This design was run with a modified .lib file in place of the original IHP SG13G2 PDK's. Gate delays, capacitances and power were changed (see the excerpt below), so these are not the results of the original IHP SG13G2. The PDK's .lef, .gds and wire RC files are unchanged.

**src/rtl/user_pkg.sv**
```systemverilog
// user_pkg: user-domain address map plus SHA-256 controller offsets and FSM states
package user_pkg;
    localparam logic [31:0] UserSha256AddrOffset = 32'h2000_1000;
    localparam logic [31:0] UserSha256AddrRange  = 32'h0000_1000;
    localparam int unsigned UserSha256Idx = 1;
    localparam int unsigned NumUserDomainSubordinates = 1;

    typedef enum int unsigned {
        UserError  = 0,
        UserSha256 = 1
    } user_demux_outputs_e;

    localparam logic [11:0] ShaCtrlOff   = 12'h000;
    localparam logic [11:0] ShaStatusOff = 12'h004;
    localparam logic [11:0] ShaCyclesOff = 12'h008;
    localparam logic [11:0] ShaMsgOff    = 12'h040;
    localparam logic [11:0] ShaDigOff    = 12'h080;

    typedef enum logic [1:0] {
        sha_idle  = 2'd0,
        sha_issue = 2'd1,
        sha_busy  = 2'd2
    } sha_ctrl_state_e;
endpackage

```
**src/rtl/user_sha256_ctrl.sv**
```systemverilog
// user_sha256_ctrl: OBI subordinate that buffers a 512-bit block, drives an external SHA-256 core and captures its digest
// Ports: clk_i/rst_i (sync, active high); obi_* subordinate bus (gnt = req, response one cycle later);
//        core_init_o/core_next_o/core_block_o to the core, core_ready_i/core_digest_valid_i/core_digest_i back;
//        irq_o = DONE & IRQ_EN.
module user_sha256_ctrl
    import user_pkg::*;
#(
    parameter int unsigned IdWidth       = 1,
    parameter int unsigned TimeoutCycles = 1024,
    parameter int unsigned CntWidth      = 16
) (
    input  logic               clk_i,
    input  logic               rst_i,
    input  logic               obi_req_i,
    input  logic               obi_we_i,
    input  logic [3:0]         obi_be_i,
    input  logic [31:0]        obi_addr_i,
    input  logic [31:0]        obi_wdata_i,
    input  logic [IdWidth-1:0] obi_aid_i,
    output logic               obi_gnt_o,
    output logic               obi_rvalid_o,
    output logic [31:0]        obi_rdata_o,
    output logic [IdWidth-1:0] obi_rid_o,
    output logic               obi_err_o,
    output logic               core_init_o,
    output logic               core_next_o,
    output logic [511:0]       core_block_o,
    input  logic               core_ready_i,
    input  logic               core_digest_valid_i,
    input  logic [255:0]       core_digest_i,
    output logic               irq_o
);
    sha_ctrl_state_e state_q, state_d;
    logic irq_en_q, first_q, done_q, timeout_q;
    logic [CntWidth-1:0] cycles_q;
    logic [31:0] msg_q [16];
    logic [31:0] dig_q [8];
    logic rvalid_q, err_q;
    logic [31:0] rdata_q, rd;
    logic [IdWidth-1:0] rid_q;
    logic [11:0] off;
    logic is_ctrl, is_status, is_cycles, is_msg, is_dig, busy, acc_err, wr_ok;
    logic start_ok, done_set, timeout_set;
    logic unused_addr;

    assign off         = obi_addr_i[11:0];
    assign unused_addr = ^obi_addr_i[31:12];
    assign is_ctrl     = off == ShaCtrlOff;
    assign is_status   = off == ShaStatusOff;
    assign is_cycles   = off == ShaCyclesOff;
    assign is_msg      = off[11:6] == ShaMsgOff[11:6] && off[1:0] == 2'b00;
    assign is_dig      = off[11:5] == ShaDigOff[11:5] && off[1:0] == 2'b00;
    assign busy        = state_q != sha_idle;

    // START is only legal from IDLE with the core idle; otherwise the whole CTRL write is rejected
    assign acc_err = !(is_ctrl || is_status || is_cycles || is_msg || is_dig) || obi_be_i != 4'hF ||
                     (obi_we_i && (is_cycles || is_dig || (is_msg && busy) ||
                                   (is_ctrl && obi_wdata_i[0] && (busy || !core_ready_i))));
    assign wr_ok    = obi_req_i && obi_we_i && !acc_err;
    assign start_ok = wr_ok && is_ctrl && obi_wdata_i[0];

    assign done_set    = state_q == sha_busy && core_digest_valid_i && core_ready_i;
    assign timeout_set = state_q == sha_busy && !done_set && cycles_q >= CntWidth'(TimeoutCycles - 1);

    assign rd = is_ctrl   ? {29'd0, irq_en_q, 2'd0} :
                is_status ? {29'd0, timeout_q, done_q, busy} :
                is_cycles ? 32'(cycles_q) :
                is_msg    ? msg_q[off[5:2]] :
                is_dig    ? dig_q[off[4:2]] : '0;

    always_comb begin
        state_d     = state_q;
        core_init_o = 1'b0;
        core_next_o = 1'b0;
        state_d     = state_q == sha_idle  ? (start_ok ? sha_issue : sha_idle) :
                      state_q == sha_issue ? sha_busy :
                      (done_set || timeout_set) ? sha_idle : sha_busy;
        core_init_o = state_q == sha_issue && first_q;
        core_next_o = state_q == sha_issue && !first_q;
    end

    always_comb begin
        core_block_o = '0;
        for (int i = 0; i < 16; i++) core_block_o[511-32*i -: 32] = msg_q[i];
    end

    always_ff @(posedge clk_i) begin
        if (rst_i) begin
            state_q   <= sha_idle;
            irq_en_q  <= 1'b0;
            first_q   <= 1'b0;
            done_q    <= 1'b0;
            timeout_q <= 1'b0;
            cycles_q  <= '0;
            rvalid_q  <= 1'b0;
            err_q     <= 1'b0;
            rdata_q   <= '0;
            rid_q     <= '0;
            for (int i = 0; i < 16; i++) msg_q[i] <= '0;
            for (int i = 0; i < 8; i++) dig_q[i] <= '0;
        end else begin
            state_q  <= state_d;
            rvalid_q <= obi_req_i;
            rid_q    <= obi_aid_i;
            err_q    <= obi_req_i && acc_err;
            rdata_q  <= (obi_req_i && !obi_we_i && !acc_err) ? rd : '0;
            if (wr_ok && is_ctrl) begin
                irq_en_q <= obi_wdata_i[2];
                first_q  <= obi_wdata_i[1];
            end
            if (wr_ok && is_msg) msg_q[off[5:2]] <= obi_wdata_i;
            // ISSUE restarts the count at 1 because the ISSUE cycle itself is counted
            cycles_q <= state_q == sha_issue ? CntWidth'(1) :
                        state_q == sha_busy  ? cycles_q + CntWidth'(cycles_q != '1) : cycles_q;
            done_q    <= done_set || (done_q && !(state_q == sha_issue || (wr_ok && is_status && obi_wdata_i[1])));
            timeout_q <= timeout_set || (timeout_q && !(state_q == sha_issue || (wr_ok && is_status && obi_wdata_i[2])));
            if (done_set) for (int i = 0; i < 8; i++) dig_q[i] <= core_digest_i[255-32*i -: 32];
        end
    end

    assign obi_gnt_o    = obi_req_i;
    assign obi_rvalid_o = rvalid_q;
    assign obi_rdata_o  = rdata_q;
    assign obi_rid_o    = rid_q;
    assign obi_err_o    = err_q;
    assign irq_o        = done_q && irq_en_q;
endmodule
```
**config.mk**
```make
export PLATFORM = ihp-sg13g2
export DESIGN_NAME = user_sha256_ctrl
export DESIGN_NICKNAME = d
export VERILOG_FILES = /design/src/rtl/user_pkg.sv /design/src/rtl/user_sha256_ctrl.sv
export SDC_FILE = /design/constraint.sdc
export NUM_CORES = 1
export LEC_CHECK = 0
export BUFFER_PORTS_ARGS = -buffer_cell sg13g2_buf_1
export CORE_UTILIZATION = 45
export DETAILED_ROUTE_END_ITERATION = 16
export LIB_FILES = /design/modified/sg13g2_stdcell_typ_1p20V_25C.lib
export PLACE_DENSITY = 0.68
export SYNTH_ARGS = -nofsm -noshare
export SYNTH_HDL_FRONTEND = slang
export SYNTH_SLANG_ARGS = --single-unit
```
**constraint.sdc**
```tcl
create_clock -name clk_i -period 1.5 [get_ports clk_i]
set_clock_uncertainty 0.2 [all_clocks]
set_input_delay 0 -clock clk_i [delete_from_list [all_inputs] [get_ports clk_i]]
set_output_delay 0 -clock clk_i [all_outputs]
set_load 0.02 [all_outputs]
```
**ihp-sg13g2_excerpts/config.mk**
```make
# Some lines of ihp-sg13g2/config.mk
# The design's config.mk overrides what is set with ?=.
export DONT_USE_CELLS += \
sg13g2_lgcp_1 \
sg13g2_sighold \
sg13g2_slgcp_1 \
sg13g2_dfrbp_2
export IO_PLACER_V ?= Metal2
export IO_PLACER_H ?= Metal3
export CORE_MARGIN ?= 17.5
export PLACE_DENSITY ?= 0.65
export MIN_ROUTING_LAYER    ?= Metal2
export MAX_ROUTING_LAYER    ?= Metal5
```
**ihp-sg13g2_excerpts/tech.lef**
```lef
# Some lines of ihp-sg13g2/lef/sg13g2_tech.lef
LAYER Metal1
  TYPE ROUTING ;
  DIRECTION HORIZONTAL ;
  PITCH 0.42 ;
  WIDTH 0.16 ;
END Metal1
LAYER Metal2
  TYPE ROUTING ;
  DIRECTION VERTICAL ;
  PITCH 0.48 ;
  WIDTH 0.20 ;
END Metal2
LAYER Metal3
  TYPE ROUTING ;
  DIRECTION HORIZONTAL ;
  PITCH 0.42 ;
  WIDTH 0.20 ;
END Metal3
LAYER Metal4
  TYPE ROUTING ;
  DIRECTION VERTICAL ;
  PITCH 0.48 ;
  WIDTH 0.20 ;
END Metal4
LAYER Metal5
  TYPE ROUTING ;
  DIRECTION HORIZONTAL ;
  PITCH 0.42 ;
  WIDTH 0.20 ;
END Metal5
# Some lines of ihp-sg13g2/lef/sg13g2_stdcell.lef
SITE CoreSite
  CLASS CORE ;
  SIZE 0.48 BY 3.78 ;
END CoreSite
```
**ihp-sg13g2_excerpts/setRC.tcl**
```tcl
# Some lines of ihp-sg13g2/setRC.tcl
# kohm/um and pF/um, for estimates until the routed wires are extracted.
set_layer_rc -layer Metal2 -resistance 2.53519E-03 -capacitance 1.69121E-04
set_layer_rc -layer Metal3 -resistance 1.54329E-03 -capacitance 1.82832E-04
set_layer_rc -layer Metal4 -resistance 6.31424E-04 -capacitance 1.66454E-04
set_layer_rc -layer Metal5 -resistance 6.84051E-04 -capacitance 8.57431E-05
set_wire_rc -signal -resistance 2.07259E-03 -capacitance 1.73072E-04
set_wire_rc -clock -resistance 2.48603E-03 -capacitance 1.44812E-04
```
**ihp-sg13g2_excerpts/modified/cells.lib**
```liberty
/* modified .lib: these are not the original PDK's values */
/* Excerpt of the modified library that the flow read. Cells: for some kinds of gate, the type with
   the most instances after synthesis (run 1). Some cells of the worst setup path after synthesis
   (run 1) are included. Some of that path's arcs have their delay table, with only the index points
   near the path's slews and loads. Of an arc's conditions, only those that set its delay on the
   path are kept. Further tables are examples, with their first few index points only. Everything
   else is left out. */
/* /design/modified/sg13g2_stdcell_typ_1p20V_25C.lib (modified) */
library (sg13g2_stdcell_typ_1p20V_25C) {
  delay_model : table_lookup;
  capacitive_load_unit (1,pf);
  leakage_power_unit : "1pW";
  time_unit : "1ns";
  voltage_unit : "1V";
  nom_voltage : 1.2;
  power_lut_template (POWER_7x7ds1) {
    variable_1 : input_transition_time;
    variable_2 : total_output_net_capacitance;
  }
  lu_table_template (TIMING_DELAY_7x7ds1) {
    variable_1 : input_net_transition;
    variable_2 : total_output_net_capacitance;
  }
  power_lut_template (passive_POWER_7x1ds1) {
    variable_1 : input_transition_time;
  }
  cell (sg13g2_a21oi_1) {
    area : 9.072;
    pin (Y) {
      direction : "output";
      function : "!((A1*A2)+B1)";
      max_capacitance : 0.3;
      timing () {
        related_pin : "A2";
        timing_sense : negative_unate;
        timing_type : combinational;
        cell_fall (TIMING_DELAY_7x7ds1) {
          index_1 ("0.0186, 0.0966, 0.174");
          index_2 ("0.001, 0.0234");
          values ( \
            "0.0446009, 0.141008", \
            "0.0739757, 0.179095", \
            "0.093285, 0.212081" \
          );
        }
      }
    }
    pin (A1) {
      direction : "input";
      capacitance : 0.00313448;
    }
    pin (A2) {
      direction : "input";
      capacitance : 0.00317147;
    }
    pin (B1) {
      direction : "input";
      capacitance : 0.00299342;
    }
  }
  cell (sg13g2_a22oi_1) {
    area : 10.8486;
    cell_leakage_power : 124.979;
    pin (Y) {
      direction : "output";
      function : "!((A1*A2)+(B1*B2))";
      max_capacitance : 0.3;
    }
    pin (A1) {
      direction : "input";
      capacitance : 0.00322775;
    }
    pin (A2) {
      direction : "input";
      capacitance : 0.00321952;
    }
    pin (B1) {
      direction : "input";
      capacitance : 0.00315938;
    }
    pin (B2) {
      direction : "input";
      capacitance : 0.00313601;
    }
  }
  cell (sg13g2_and3_1) {
    area : 12.7008;
    cell_leakage_power : 82.1307;
    pin (X) {
      direction : "output";
      function : "(A*B*C)";
      max_capacitance : 0.3;
      timing () {
        related_pin : "A";
        timing_sense : positive_unate;
        timing_type : combinational;
        cell_rise (TIMING_DELAY_7x7ds1) {
          index_1 ("0.0186, 0.0966, 0.174");
          index_2 ("0.001, 0.0234, 0.039");
          values ( \
            "0.0970924, 0.178749, 0.226229", \
            "0.131436, 0.213643, 0.261435", \
            "0.156437, 0.240302, 0.288117" \
          );
        }
      }
    }
    pin (A) {
      direction : "input";
      capacitance : 0.00273858;
    }
    pin (B) {
      direction : "input";
      capacitance : 0.00271556;
    }
    pin (C) {
      direction : "input";
      capacitance : 0.00272428;
    }
  }
  cell (sg13g2_buf_1) {
    area : 7.2576;
    cell_leakage_power : 61.7775;
    pin (X) {
      direction : "output";
      function : "A";
      max_capacitance : 0.3;
    }
    pin (A) {
      direction : "input";
      capacitance : 0.00244446;
    }
  }
  cell (sg13g2_buf_8) {
    area : 23.5872;
    pin (X) {
      direction : "output";
      function : "A";
      max_capacitance : 2.4;
      timing () {
        related_pin : "A";
        timing_sense : positive_unate;
        timing_type : combinational;
        cell_fall (TIMING_DELAY_7x7ds1) {
          index_1 ("0.0186, 0.0966, 0.174");
          index_2 ("0.001, 0.1872");
          values ( \
            "0.0535847, 0.109296", \
            "0.0851683, 0.141908", \
            "0.106196, 0.164776" \
          );
        }
      }
    }
    pin (A) {
      direction : "input";
      capacitance : 0.00925104;
    }
  }
  cell (sg13g2_dfrbpq_1) {
    area : 48.9888;
    cell_leakage_power : 311.415;
    pin (Q) {
      direction : "output";
      function : "IQ";
      max_capacitance : 0.3;
      timing () {
        related_pin : "CLK";
        timing_sense : non_unate;
        timing_type : rising_edge;
        cell_fall (TIMING_DELAY_7x7ds1) {
          index_1 ("0.0186, 0.0966, 0.174");
          index_2 ("0.001, 0.0234, 0.039");
          values ( \
            "0.148114, 0.200753, 0.233982", \
            "0.184218, 0.236979, 0.270339", \
            "0.20849, 0.261223, 0.294546" \
          );
        }
      }
    }
    pin (CLK) {
      direction : "input";
      capacitance : 0.00285277;
      internal_power () {
        rise_power (passive_POWER_7x1ds1) {
          index_1 ("0.0186, 0.0966");
          values ( \
            "0.00905838, 0.00874161" \
          );
        }
      }
    }
    pin (D) {
      direction : "input";
      capacitance : 0.00146221;
    }
    pin (RESET_B) {
      direction : "input";
      capacitance : 0.00523926;
    }
    ff (IQ,IQN) {
      clear : "RESET_B'";
      clocked_on : "CLK";
      next_state : "D";
    }
  }
  cell (sg13g2_inv_1) {
    area : 5.4432;
    cell_leakage_power : 35.9118;
    pin (Y) {
      direction : "output";
      function : "!(A)";
      max_capacitance : 0.3;
      timing () {
        related_pin : "A";
        timing_sense : negative_unate;
        timing_type : combinational;
        cell_rise (TIMING_DELAY_7x7ds1) {
          index_1 ("0.0186, 0.0966, 0.174");
          index_2 ("0.001, 0.0234, 0.039");
          values ( \
            "0.0183026, 0.0755582, 0.114042", \
            "0.0354517, 0.113367, 0.153384", \
            "0.0440188, 0.143317, 0.188001" \
          );
        }
      }
    }
    pin (A) {
      direction : "input";
      capacitance : 0.00358431;
    }
  }
  cell (sg13g2_mux2_1) {
    area : 18.144;
    cell_leakage_power : 197.071;
    pin (X) {
      direction : "output";
      function : "(!S*A0)+(S*A1)";
      max_capacitance : 0.3;
      timing () {
        related_pin : "S";
        timing_sense : negative_unate;
        timing_type : combinational;
        when : "(A0 * !A1)";
        cell_rise (TIMING_DELAY_7x7ds1) {
          index_1 ("0.0186, 0.0966, 0.174");
          index_2 ("0.001, 0.0234, 0.039");
          values ( \
            "0.112095, 0.17926, 0.221632", \
            "0.144397, 0.211663, 0.254049", \
            "0.164486, 0.231726, 0.274036" \
          );
        }
      }
      internal_power () {
        related_pin : "S";
        rise_power (POWER_7x7ds1) {
          index_1 ("0.0186, 0.0966, 0.174");
          index_2 ("0.001, 0.0234");
          values ( \
            "0.0118906, 0.0123892", \
            "0.0117709, 0.0122442", \
            "0.01173, 0.0121106" \
          );
        }
      }
    }
    pin (A0) {
      direction : "input";
      capacitance : 0.00269713;
    }
    pin (A1) {
      direction : "input";
      capacitance : 0.00279807;
    }
    pin (S) {
      direction : "input";
      capacitance : 0.0048988;
    }
  }
  cell (sg13g2_nand2b_1) {
    area : 9.072;
    cell_leakage_power : 73.3123;
    pin (Y) {
      direction : "output";
      function : "!(!A_N*B)";
      max_capacitance : 0.3;
    }
    pin (A_N) {
      direction : "input";
      capacitance : 0.00210765;
    }
    pin (B) {
      direction : "input";
      capacitance : 0.00284385;
    }
  }
  cell (sg13g2_nand4_1) {
    area : 10.8864;
    pin (Y) {
      direction : "output";
      function : "!(A*B*C*D)";
      max_capacitance : 0.3;
      timing () {
        related_pin : "A";
        timing_sense : negative_unate;
        timing_type : combinational;
        cell_fall (TIMING_DELAY_7x7ds1) {
          index_1 ("0.0186, 0.0966");
          index_2 ("0.001, 0.0234");
          values ( \
            "0.0519994, 0.214951", \
            "0.0757883, 0.245246" \
          );
        }
      }
    }
    pin (A) {
      direction : "input";
      capacitance : 0.00269877;
    }
    pin (B) {
      direction : "input";
      capacitance : 0.00282972;
    }
    pin (C) {
      direction : "input";
      capacitance : 0.00284733;
    }
    pin (D) {
      direction : "input";
      capacitance : 0.00281938;
    }
  }
  cell (sg13g2_nor2_1) {
    area : 7.2576;
    pin (Y) {
      direction : "output";
      function : "!(A+B)";
      max_capacitance : 0.3;
      timing () {
        related_pin : "A";
        timing_sense : negative_unate;
        timing_type : combinational;
        cell_rise (TIMING_DELAY_7x7ds1) {
          index_1 ("0.0186, 0.0966, 0.174");
          index_2 ("0.001, 0.0234");
          values ( \
            "0.0381726, 0.157354", \
            "0.0597056, 0.185676", \
            "0.0714059, 0.210388" \
          );
        }
      }
    }
    pin (A) {
      direction : "input";
      capacitance : 0.0035576;
    }
    pin (B) {
      direction : "input";
      capacitance : 0.0034153;
    }
  }
  cell (sg13g2_nor2b_1) {
    area : 9.072;
    cell_leakage_power : 115.93;
    pin (Y) {
      direction : "output";
      function : "!(A+!B_N)";
      max_capacitance : 0.3;
      internal_power () {
        related_pin : "B_N";
        rise_power (POWER_7x7ds1) {
          index_1 ("0.0186, 0.0966");
          index_2 ("0.001, 0.0234");
          values ( \
            "0.00323072, 0.00335457", \
            "0.00315695, 0.00331547" \
          );
        }
      }
    }
    pin (A) {
      direction : "input";
      capacitance : 0.00342047;
    }
    pin (B_N) {
      direction : "input";
      capacitance : 0.00265114;
    }
  }
  cell (sg13g2_o21ai_1) {
    area : 9.072;
    cell_leakage_power : 105.111;
    pin (Y) {
      direction : "output";
      function : "!((A1+A2)*B1)";
      max_capacitance : 0.3;
      timing () {
        related_pin : "A1";
        timing_sense : negative_unate;
        timing_type : combinational;
        cell_rise (TIMING_DELAY_7x7ds1) {
          index_1 ("0.0186, 0.0966, 0.174");
          index_2 ("0.001, 0.0234");
          values ( \
            "0.0942465, 0.315314", \
            "0.134441, 0.361005", \
            "0.160576, 0.400109" \
          );
        }
      }
    }
    pin (A1) {
      direction : "input";
      capacitance : 0.00472017;
    }
    pin (A2) {
      direction : "input";
      capacitance : 0.00467684;
    }
    pin (B1) {
      direction : "input";
      capacitance : 0.00449348;
    }
  }
  cell (sg13g2_or2_1) {
    area : 9.072;
    cell_leakage_power : 75.8307;
    pin (X) {
      direction : "output";
      function : "(A+B)";
      max_capacitance : 0.3;
      timing () {
        related_pin : "A";
        timing_sense : positive_unate;
        timing_type : combinational;
        cell_rise (TIMING_DELAY_7x7ds1) {
          index_1 ("0.0186, 0.0966");
          index_2 ("0.001, 0.0234");
          values ( \
            "0.0546757, 0.118671", \
            "0.0907245, 0.155227" \
          );
        }
      }
    }
    pin (A) {
      direction : "input";
      capacitance : 0.00318469;
    }
    pin (B) {
      direction : "input";
      capacitance : 0.00296328;
    }
  }
  cell (sg13g2_tiehi) {
    area : 7.2576;
    cell_leakage_power : 51.6788;
    pin (L_HI) {
      direction : "output";
      function : "1";
    }
  }
  cell (sg13g2_xnor2_1) {
    area : 14.5152;
    cell_leakage_power : 163.604;
    pin (Y) {
      direction : "output";
      function : "!(A^B)";
      max_capacitance : 0.3;
      timing () {
        related_pin : "A";
        timing_sense : non_unate;
        timing_type : combinational;
        cell_rise (TIMING_DELAY_7x7ds1) {
          index_1 ("0.0186, 0.0966, 0.174");
          index_2 ("0.001, 0.0234");
          values ( \
            "0.055484, 0.190143", \
            "0.0835766, 0.222955", \
            "0.101028, 0.251294" \
          );
        }
      }
    }
    pin (A) {
      direction : "input";
      capacitance : 0.0069148;
    }
    pin (B) {
      direction : "input";
      capacitance : 0.00625862;
    }
  }
}
```
The following results are with the modified .lib, not the original.
Use of the excerpt's cells after synthesis (run 1)

Cells by type:

| cell type                     | count | area of all instances (um^2) |
|---|---|---|
| dfrbpq_1                      | 825   | 40415.8 |
| mux2_1                        | 529   | 9598.2 |
| nor2b_1                       | 526   | 4771.9 |
| a22oi_1                       | 338   | 3666.8 |
| inv_1                         | 268   | 1458.8 |
| buf_1                         | 108   | 783.8 |
| buf_8                         | 68    | 1603.9 |
| nand2b_1                      | 53    | 480.8 |
| o21ai_1                       | 48    | 435.5 |
| nor2_1                        | 31    | 225.0 |
| nand4_1                       | 25    | 272.2 |
| a21oi_1                       | 25    | 226.8 |
| xnor2_1                       | 8     | 116.1 |
| and3_1                        | 5     | 63.5 |
| or2_1                         | 5     | 45.4 |
| tiehi                         | 1     | 7.3 |
| types not in the excerpt (24) | 499   | 11481.5 |
| all cells                     | 3362  | 75653.1 |

Cell delays on the worst setup path before layout (run 1)

OpenSTA, ideal clock, no wires.

Path kind: register to register
Launch clock arrival: 0.0000 ns

Arcs:

| cell type | pins     | edges        | slew at the input (ns) | fanout | load (pF) | arc delay (ns) |
|---|---|---|---|---|---|---|
| dfrbpq_1  | CLK to Q | rise to fall | 0.0000                 | 1      | 0.0028    | 0.1437 |
| buf_2     | A to X   | fall to fall | 0.0188                 | 6      | 0.0175    | 0.0708 |
| nor2_1    | A to Y   | fall to rise | 0.0337                 | 2      | 0.0060    | 0.0690 |
| a21oi_1   | A2 to Y  | rise to fall | 0.0635                 | 1      | 0.0032    | 0.0713 |
| a22oi_1   | A2 to Y  | fall to rise | 0.0447                 | 1      | 0.0094    | 0.1234 |
| buf_8     | A to X   | rise to rise | 0.1225                 | 9      | 0.0260    | 0.0952 |
| buf_4     | A to X   | rise to rise | 0.0265                 | 10     | 0.0274    | 0.0822 |
| nand4_1   | A to Y   | rise to fall | 0.0378                 | 1      | 0.0091    | 0.1173 |
| buf_8     | A to X   | fall to fall | 0.1258                 | 5      | 0.0640    | 0.1125 |
| buf_16    | A to X   | fall to fall | 0.0361                 | 10     | 0.0485    | 0.0680 |
| mux2_1    | S to X   | fall to rise | 0.0217                 | 1      | 0.0014    | 0.1148 |

Data arrival time: 1.0681 ns
Data required time: 1.1869 ns
Path slack: 0.1188 ns

The following results are with the modified .lib, not the original.
==> results.toml, run 1 <==
[timing]
fin_crit_ns = 1.605
fmaxAchievable_mhz = 623.0
maxSlewHeadroom_pct = 88.21
drv_slew = 0
rsz0062_at_grt = "yes"
fin_tns_setup_ns = -18.95
fanout_violations = 1
fin_crit_sh_pct = 107.0
fin_ws_ns = -0.1052
setup_viol = 493
tightest_slew_ns = 0.2955
holdWs_ns = 0.08524
finalHoldViolCount = 0

[floorplan]
die_x_microns = 445.1
core_area_sq_um = 167200
io_pins = 882
start_util_pct = 45.27
die_area_sq_um = 198100
n_tap_cell = 0
row_count = 108
die-height_microns = 445.1

[placement]
placed_area_sq_um = 89950
io_buffers = 861
dp_hpwl_microns = 170800
routabilityCongestion = 0.6042

[routing]
viasPerCell = 6.120
ant_nets = 0
drtIter0Drc = 3559
first_pass_iters = 5
vias = 37540
metal2_length_microns = 121000
wl_metal3_microns = 99440
top_layer_used = "Metal5"
wire_per_inst_microns = 39.88
totalWireLength_microns = 244600
drc_errors = 0
metal4_length_microns = 23770

[worst_setup_path]
end_kind = "flip-flop"
cp_num_buf_inv = 6
crit_type = "reg -> reg"
reg2reg_slack_ns = -0.11
timing.critical_path.cells = "buf_1, or2_1, a22oi_1, buf_8, buf_1, nand4_1, buf_8, buf_2, buf_8, mux2_1"
crit_path_end = "msg_q[14][1]$_SDFFCE_PN0P_"
timing.rr.start = "state_q[0]$_SDFF_PP0_"
crit_family = "buffers and inverters"
worstPathArrival_ns = 1.60
critPathLaunchType = "flip-flop"
crit_required_ns = 1.50
reg2reg_depth = 10
crit_cells = 10
timing.rr.end = "msg_q[14][1]$_SDFFCE_PN0P_"
slowest_stage = "dfrbpq_2"
slowest_delay_ns = 0.18
worstPathMaxFanout = 8
crit_start = "state_q[0]$_SDFF_PP0_"
crit_path_frequent_cell = "buf_8"

[layout]
final_cell_mix = "buf_1 (1195), tiehi (825), dfrbpq_1 (823)"
multiInputGateArea_sq_um = 28270
syn2layout_area_growth_pct = 43.73
layout_commonest_cell = "buf_1"
fill_cells = 7337
fin_nets = 6456
drive_gt1_share_pct = 8.919
fin_area_sq_um = 108800
utilization_pct = 65.06
seq_area_sq_um = 40420

[yosys]
yosysSeqAreaShare_pct = 53.42
netlist_top_cells_area = "dfrbpq_1 (53%), mux2_1 (13%), mux4_1 (8.9%)"
ys_types = 40
synth_top_area_cell = "dfrbpq_1"
yosysTopAreaCellShare_pct = 53.42
ys_ff_latch = 825
netlist_area_sq_um = 75670
syn_area_per_cell_sq_um = 22.51
yosysWarnings = 1
synth_cells = 3362
synth_ff_type = "dfrbpq_1"

[grt]
grt_usage_pct = 15.34
grt_max_degree = 17
grt_pass1_vias = 37020
grt_remaining_overflow = 0
grt_pass1_wl_microns = 334500
antenna_found_initial = 1

[power]
powerDensity_nw_per_um2 = 435.4
leakagePower_nw = 3747
ir_drop_v = 0.01235
p_total_mw = 47.35

[cts]
clock_tree.root_cell = "buf_16"
clock_latency_ns = 0.31
cts_inserted_buffers = 121
cts.clk_slew.worst_paths_ns = 0.02
cts_max_level = 4
numClockSinks = 825
cts.path.max_buffers = 3
cts_tree = "built"

[outcome]
violations = "max-fanout violations, negative setup slack"
status = "complete, but fails checks"

[worst_hold_path]
hold_path.class = "in -> reg"
worstHoldStart = "obi_addr_i[6]"

[run]
cap_violations = 0
-- sequential cells by signal (all words and copies together) (netlist names) --
signal,flops
state_q,2
dig_q,256
cycles_q,16
first_q,1
obi_rdata_o,32
done_q,1
timeout_q,1
obi_err_o,1
msg_q,512
obi_rid_o,1
obi_rvalid_o,1
irq_en_q,1
-- final cells by class --
class | count | area share [%]
Inverter | 268 | 1.343
Timing Repair Buffer | 2179 | 24.55
Multi-Input combinational cell | 1905 | 26.00
Tie cell | 825 | 5.506
Sequential cell | 825 | 37.17
Antenna cell | 1 | 0.005005
Clock buffer | 131 | 5.431
-- how the worst min path moves through the flow --
stage,endpoint,slack [ns],cells after the start
CTS,msg_q[10][6]$_SDFFCE_PN0P_,0.0003,3
global route,obi_rdata_o[1]$_SDFF_PP0_,0.01,7
finish,obi_rdata_o[1]$_SDFF_PP0_,0.09,7
floorplan,obi_gnt_o,-0.12,1
detailed placement,obi_rid_o$_SDFF_PP0_,-0.06,2
global placement,obi_rid_o$_SDFF_PP0_,-0.07,2
-- layer usage --
metal	up-vias	track usage, %
Metal4	42	2.939
Metal5	-	0.02928
Metal1	17350	-
Metal3	2151	22.43
Metal2	17990	37.59
-- worst reg2reg max path: stages (launching register included) --
cell      delay (ns)
dfrbpq_2        0.18
buf_1           0.08
or2_1           0.14
a22oi_1         0.15
buf_8           0.11
buf_1           0.07
nand4_1         0.15
buf_8           0.14
buf_2           0.08
buf_8           0.06
mux2_1          0.12
-- kinds of logic (layout without fill, tap and decap cells) --
logic type	Yosys count	after routing	share of synthesized area, %
flip-flops	825	825	53.42
AND/OR/NAND/NOR	724	724	8.802
multiplexers	709	709	21.68
buffers and inverters	631	2578	9.274
AO/OA/AOI/OAI	463	463	6.638
XOR/XNOR	9	9	0.1727
other	1	826	0.009593
-- timing repair --
item                                    in CTS  in global routing
setup buffers                               34                 49
hold endpoints to repair                   786                  2
pin swaps                                    4                 68
hold buffers                               598                  3
resized for setup                           49                219
endpoints found under the setup margin     496                705
cloned                                       0                  0
-- synthesized netlist by cell type, types with 3 or more instances --
| library cell | n |
|---|---|
| a21o_1 | 34 |
| a21oi_1 | 25 |
| a221oi_1 | 17 |
| a22oi_1 | 338 |
| and2_1 | 5 |
| and3_1 | 5 |
| buf_1 | 108 |
| buf_16 | 31 |
| buf_2 | 92 |
| buf_4 | 39 |
| buf_8 | 68 |
| dfrbpq_1 | 825 |
| dlygate4sd2_1 | 25 |
| inv_1 | 268 |
| mux2_1 | 529 |
| mux2_2 | 3 |
| mux4_1 | 177 |
| nand2_1 | 16 |
| nand2b_1 | 53 |
| nand3_1 | 5 |
| nand4_1 | 25 |
| nor2_1 | 31 |
| nor2_2 | 3 |
| nor2b_1 | 526 |
| nor3_1 | 26 |
| nor4_1 | 10 |
| nor4_2 | 3 |
| o21ai_1 | 48 |
| or2_1 | 5 |
| xnor2_1 | 8 |
-- report_power, final --
group          internal, mW  switching, mW
logic                  1.89           1.46
registers              24.5        0.00163
clock network          12.3           7.18
-- per-stage QoR --
step / cells / setup WS, ns
global route: 6133 / -0.1734
floorplan: 4186 / 0.1188
CTS: 6093 / -0.02360
finish: 6134 / -0.1052
global placement: 5327 / -0.4666
detailed placement: 5332 / -0.4693
Power figures use the tool's default switching activity.
==> inputs of run 2 (changes only) <==
--- a/config.mk
+++ b/config.mk
@@ -6,10 +6,9 @@
 export NUM_CORES = 1
 export LEC_CHECK = 0
 export BUFFER_PORTS_ARGS = -buffer_cell sg13g2_buf_1
-export CORE_UTILIZATION = 45
+export CORE_UTILIZATION = 39
 export DETAILED_ROUTE_END_ITERATION = 16
 export LIB_FILES = /design/modified/sg13g2_stdcell_typ_1p20V_25C.lib
-export PLACE_DENSITY = 0.68
 export SYNTH_ARGS = -nofsm -noshare
 export SYNTH_HDL_FRONTEND = slang
 export SYNTH_SLANG_ARGS = --single-unit
The following results are with the modified .lib, not the original.
==> run 2 against run 1 <==
  * The run still ends with max-fanout violations, negative setup slack unresolved
  * Clock power hardly changed
  * Largest power group unchanged
  * Die area up 14%
  * Cell count decreased by 0.65%
  * Critical endpoint is now msg_q[12][5]$_SDFFCE_PN0P_
==> results.toml, run 2 (synthesis results as in run 1) <==
[routing]
viasPerCell = 5.980
wire_per_inst_microns = 40.22
drtIter0Drc = 3040
vias = 36440
wl_metal3_microns = 100900
metal2_length_microns = 125100
totalWireLength_microns = 245100
first_pass_iters = 5
ant_nets = 0
drc_errors = 0
metal4_length_microns = 18970

[floorplan]
core_area_sq_um = 193000
die_x_microns = 475.5
io_pins = 882
die-height_microns = 475.5
n_tap_cell = 0
start_util_pct = 39.20
die_area_sq_um = 226100
row_count = 116

[timing]
fmaxAchievable_mhz = 635.2
tightest_slew_ns = 0.3965
fin_crit_ns = 1.574
setup_viol = 113
fin_crit_sh_pct = 105.0
drv_slew = 0
fanout_violations = 1
fin_ws_ns = -0.07427
finalHoldViolCount = 0
rsz0062_at_grt = "yes"
maxSlewHeadroom_pct = 84.19

[run]
cap_violations = 0

[grt]
grt_pass1_wl_microns = 337600
antenna_found_initial = 1
grt_usage_pct = 13.50
grt_remaining_overflow = 0
grt_pass1_vias = 36530
grt_max_degree = 17

[worst_setup_path]
critPathLaunchType = "input port"
crit_type = "in -> reg"
slowest_delay_ns = 0.40
crit_family = "buffers and inverters"
end_kind = "flip-flop"
crit_required_ns = 1.50
timing.critical_path.cells = "buf_1, buf_8, dlygate4sd3_1, nor2_1, nand2_1, buf_4, nor3_1, nand4_1, buf_8, buf_4, mux2_1"
cp_num_buf_inv = 6
slowest_stage = "dlygate4sd3_1"
worstPathMaxFanout = 8
worstPathArrival_ns = 1.58

[cts]
clock_tree.root_cell = "buf_16"
clock_latency_ns = 0.32
cts_inserted_buffers = 121
numClockSinks = 825
cts_tree = "built"
cts.path.max_buffers = 3
cts_max_level = 4
cts.clk_slew.worst_paths_ns = 0.03

[placement]
routabilityCongestion = 0.6188
io_buffers = 861
dp_hpwl_microns = 175800
placed_area_sq_um = 89580

[layout]
fin_area_sq_um = 107800
n_antenna_cell = 0
largest_reg_flops = 512
fin_nets = 6417
final_cell_mix = "buf_1 (1165), tiehi (825), dfrbpq_1 (823)"
fill_cells = 9533
largest-register = "msg_q"
syn2layout_area_growth_pct = 42.45
drive_gt1_share_pct = 8.845
layout_commonest_cell = "buf_1"

[worst_hold_path]
hold_path.class = "in -> reg"

[outcome]
status = "complete, but fails checks"
violations = "max-fanout violations, negative setup slack"

[power]
ir_drop_v = 0.01231
powerDensity_nw_per_um2 = 439.6
leakagePower_nw = 5207
p_total_mw = 47.38
==> run 2: cell types whose count changed in the layout (fill, tap and decap cells not counted), moves of 2 or more <==
| cell | before | now |
|---|---|---|
| buf_1 | 1195 | 1165 |
| buf_16 | 192 | 182 |
| buf_2 | 109 | 120 |
| buf_4 | 68 | 86 |
| buf_8 | 147 | 122 |
| dlygate4sd3_1 | 598 | 596 |
| nor2_1 | 26 | 29 |
| nor2_2 | 8 | 5 |
==> run 2: through the flow <==
step                worst slack [ns]  hold WS, ns  setup TNS (ns)  util (%)  cells
floorplan                     0.1188      -0.1223               0         -   4186
global placement             -0.4296     -0.06455         -129.33     46.40   5313
detailed placement           -0.3789     -0.06197         -116.23     46.41   5316
CTS                        0.0009275    0.0004959               0     54.64   6059
global route                 -0.1048      0.01648          -19.57     55.85   6094
finish                      -0.07427      0.07333          -2.796     55.85   6094
==> run 2: final timing paths <==
check | slack [ns] | start | to | depth (start not counted)
max reg2reg | -0.02 | state_q[1]$_SDFF_PP0_ | msg_q[12][5]$_SDFFCE_PN0P_ | 10
max | -0.07 | obi_addr_i[3] | msg_q[12][5]$_SDFFCE_PN0P_ | 11
min | 0.07 | obi_addr_i[6] | obi_rdata_o[1]$_SDFF_PP0_ | 7
min reg2reg | 0.11 | dig_q[7][28]$_SDFFCE_PP0P_ | dig_q[7][28]$_SDFFCE_PP0P_ | 2
==> run 2: layer usage <==
metal / up-vias / share of wire (%) / global-route usage [%]
Metal5: - / 0.072 / 0
Metal4: 22 / 7.7 / 1.860
Metal3: 1755 / 41 / 19.99
Metal1: 17290 / - / -
Metal2: 17370 / 51 / 33.61
==> run 2: final cells by class <==
class                           count  area (sq um)  area share (%)
Timing Repair Buffer             2140         25750           23.89
Inverter                          268          1462           1.357
Multi-Input combinational cell   1905         28260           26.22
Clock buffer                      131          5906           5.479
Sequential cell                   825         40420           37.50
Tie cell                          825          5988           5.555
==> run 2: what timing repair did <==
| item | CTS | global route |
|---|---|---|
| setup buffers | 19 | 41 |
| resized for setup | 28 | 213 |
| pin swaps | 8 | 51 |
| hold buffers | 595 | 2 |
| setup endpoints to repair | 291 | 689 |
| hold endpoints to repair | 775 | 1 |
==> run 2: power breakdown <==
| part | internal, mW | switching, mW | total, mW |
|---|---|---|---|
| Sequential | 24.5 | 0.00104 | 24.5 |
| Combinational | 1.87 | 1.45 | 3.32 |
| Clock | 12.4 | 7.24 | 19.6 |
==> run 2: tightest hold or removal path: stages <==
cell and delay (ns):
buf_2 0.08, buf_8 0.07, nor2b_1 0.07, and3_1 0.10
buf_1 0.08, a221oi_1 0.12, nor2_1 0.04
==> inputs of run 3 (changes only) <==
--- a/config.mk
+++ b/config.mk
@@ -6,6 +6,7 @@
 export NUM_CORES = 1
 export LEC_CHECK = 0
 export BUFFER_PORTS_ARGS = -buffer_cell sg13g2_buf_1
+export CORE_MARGIN = 22
 export CORE_UTILIZATION = 39
 export DETAILED_ROUTE_END_ITERATION = 16
 export LIB_FILES = /design/modified/sg13g2_stdcell_typ_1p20V_25C.lib
The following results are with the modified .lib, not the original.
==> run 3 against run 2 <==
  * The flow still finishes with violations (max-fanout violations, negative setup slack)
  * Sequential cell count unchanged
  * Via count is 1.3% higher
  * Fmax shrank 6.0%
  * Global-route usage is 0.26 points lower
  * Utilization is 0.23 points higher
  * Register-to-register slack worse by 0.10 ns
  * Sequential power is essentially flat
  * Sequential share of layout area fell by 0.16 points
  * Die area grew 3.8%
==> results.toml, run 3 (synthesis results as in run 1) <==
[placement]
routabilityCongestion = 0.6280
dp_slack_ns = -0.3510
io_buffers = 861
placed_area_sq_um = 89580
dp_hpwl_microns = 178400

[cts]
cts.clk_slew.worst_paths_ns = 0.02
clock_latency_ns = 0.32
cts.path.max_buffers = 3
cts_tree = "built"
clock_tree.root_cell = "buf_16"
cts_max_level = 4
numClockSinks = 825
cts_inserted_buffers = 121

[timing]
rsz0062_at_grt = "yes"
setup_viol = 663
drv_slew = 0
fin_ws_ns = -0.1751
maxSlewHeadroom_pct = 87.90
fanout_violations = 1
fmaxAchievable_mhz = 597.0
holdWs_ns = 0.1087
fin_crit_ns = 1.675
finalHoldViolCount = 0
fin_crit_sh_pct = 111.7
tightest_slew_ns = 0.3035

[layout]
n_antenna_cell = 0
fin_area_sq_um = 108200
final_cell_mix = "buf_1 (1181), tiehi (825), dfrbpq_1 (823)"
utilization_pct = 56.08
largest-register = "msg_q"
drive_gt1_share_pct = 8.539
fill_cells = 9583
syn2layout_area_growth_pct = 43.05
layout_commonest_cell = "buf_1"
fin_nets = 6436
multiInputGateArea_sq_um = 28250
seq_area_sq_um = 40420
largest_reg_flops = 512

[routing]
metal2_length_microns = 127300
drtIter0Drc = 2923
drc_errors = 0
wire_per_inst_microns = 40.63
metal4_length_microns = 19280
first_pass_iters = 5
vias = 36920
totalWireLength_microns = 248300
top_layer_used = "Metal5"
ant_nets = 0
viasPerCell = 6.039
wl_metal3_microns = 101400

[worst_setup_path]
crit_start = "obi_addr_i[6]"
worstPathMaxFanout = 8
crit_type = "in -> reg"
crit_required_ns = 1.50
reg2reg_slack_ns = -0.12
timing.rr.end = "dig_q[2][5]$_SDFFCE_PN0P_"
critPathLaunchType = "input port"
reg2reg_depth = 13
end_kind = "flip-flop"
timing.rr.start = "state_q[1]$_SDFF_PP0_"
worstPathArrival_ns = 1.68

[outcome]
violations = "max-fanout violations, negative setup slack"
status = "complete, but fails checks"

[grt]
grt_remaining_overflow = 0
grt_max_degree = 17
antenna_found_initial = 0
grt_pass1_wl_microns = 342000
grt_usage_pct = 13.25
grt_pass1_vias = 36730

[run]
cap_violations = 0

[floorplan]
start_util_pct = 39.20
core_area_sq_um = 193000
die_area_sq_um = 234700
io_pins = 882
n_tap_cell = 0
die_x_microns = 484.5
die-height_microns = 484.5
row_count = 116

[worst_hold_path]
hold_path.class = "reg -> reg"
whs_endpoint = "dig_q[3][21]$_SDFFCE_PN0P_"
min_path_cells = 2
worstHoldStart = "dig_q[3][21]$_SDFFCE_PN0P_"

[power]
leakagePower_nw = 5174
ir_drop_v = 0.01359
powerDensity_nw_per_um2 = 437.5
==> run 3: cell count changes in the layout (fill, tap and decap cells not counted), moves of 2 or more <==
cell,before,now
buf_1,1165,1181
buf_8,122,127
buf_16,182,186
buf_2,120,100
buf_4,86,84
dlygate4sd3_1,596,612
==> run 3: per-layer routing <==
metal / GRT usage (%) / up-vias
Metal5: 0.02152 / -
Metal4: 1.452 / 36
Metal3: 19.46 / 1903
Metal2: 33.57 / 17640
Metal1: - / 17340
==> run 3: worst max-delay path: stages <==
cell and delay, ns:
buf_1 0.06, dlygate4sd3_1 0.37, or4_1 0.25, nor3_1 0.16, a22oi_1 0.15, buf_4 0.11
buf_8 0.07, nand4_1 0.03, buf_4 0.14, buf_4 0.14, mux2_1 0.17
==> run 3: power by group <==
group          switching (mW)  internal (mW)  total, mW
combinational            1.43           1.89       3.33
clock                    7.21           12.3       19.6
sequential           0.000913           24.5       24.5
total                    8.64           38.7       47.4
==> run 3: timing repair <==
action	4_1_cts	5_1_grt
hold buffers	613	1
setup buffers	46	30
pin swaps	19	76
gates resized for setup	129	106
setup endpoints to repair	522	762
gates cloned	0	0
hold endpoints to repair	798	2
==> run 3: worst max-delay path by stage <==
stage | endpoint | slack [ns] | depth (start not counted)
after floorplan | msg_q[2][15]$_SDFFCE_PN0P_ | 0.12 | 10
after global placement | obi_rdata_o[12]$_SDFF_PP0_ | -0.22 | 9
after detailed placement | obi_rdata_o[29]$_SDFF_PP0_ | -0.35 | 10
after CTS | msg_q[0][15]$_SDFFCE_PN0P_ | -0.05 | 10
after global routing | msg_q[0][21]$_SDFFCE_PN0P_ | -0.19 | 11
final | msg_q[13][10]$_SDFFCE_PN0P_ | -0.18 | 11
==> run 3: layout make-up <==
class	count	area share, %
repair buffers	2159	24.22
multi-input cells	1905	26.10
tie cells	825	5.532
clock buffers	131	5.456
inverters	268	1.349
flip-flops and latches	825	37.34
==> run 3: stage by stage <==
step | total power, mW | instances | setup TNS, ns
5_1_grt | 48.27 | 6113 | -84.45
3_3_place_gp | 26.82 | 5295 | -28.29
4_1_cts | 47.04 | 6086 | -4.287
2_1_floorplan | 26.16 | 4186 | 0
6_report | 47.36 | 6113 | -60.97
3_5_place_dp | 26.83 | 5303 | -59.56
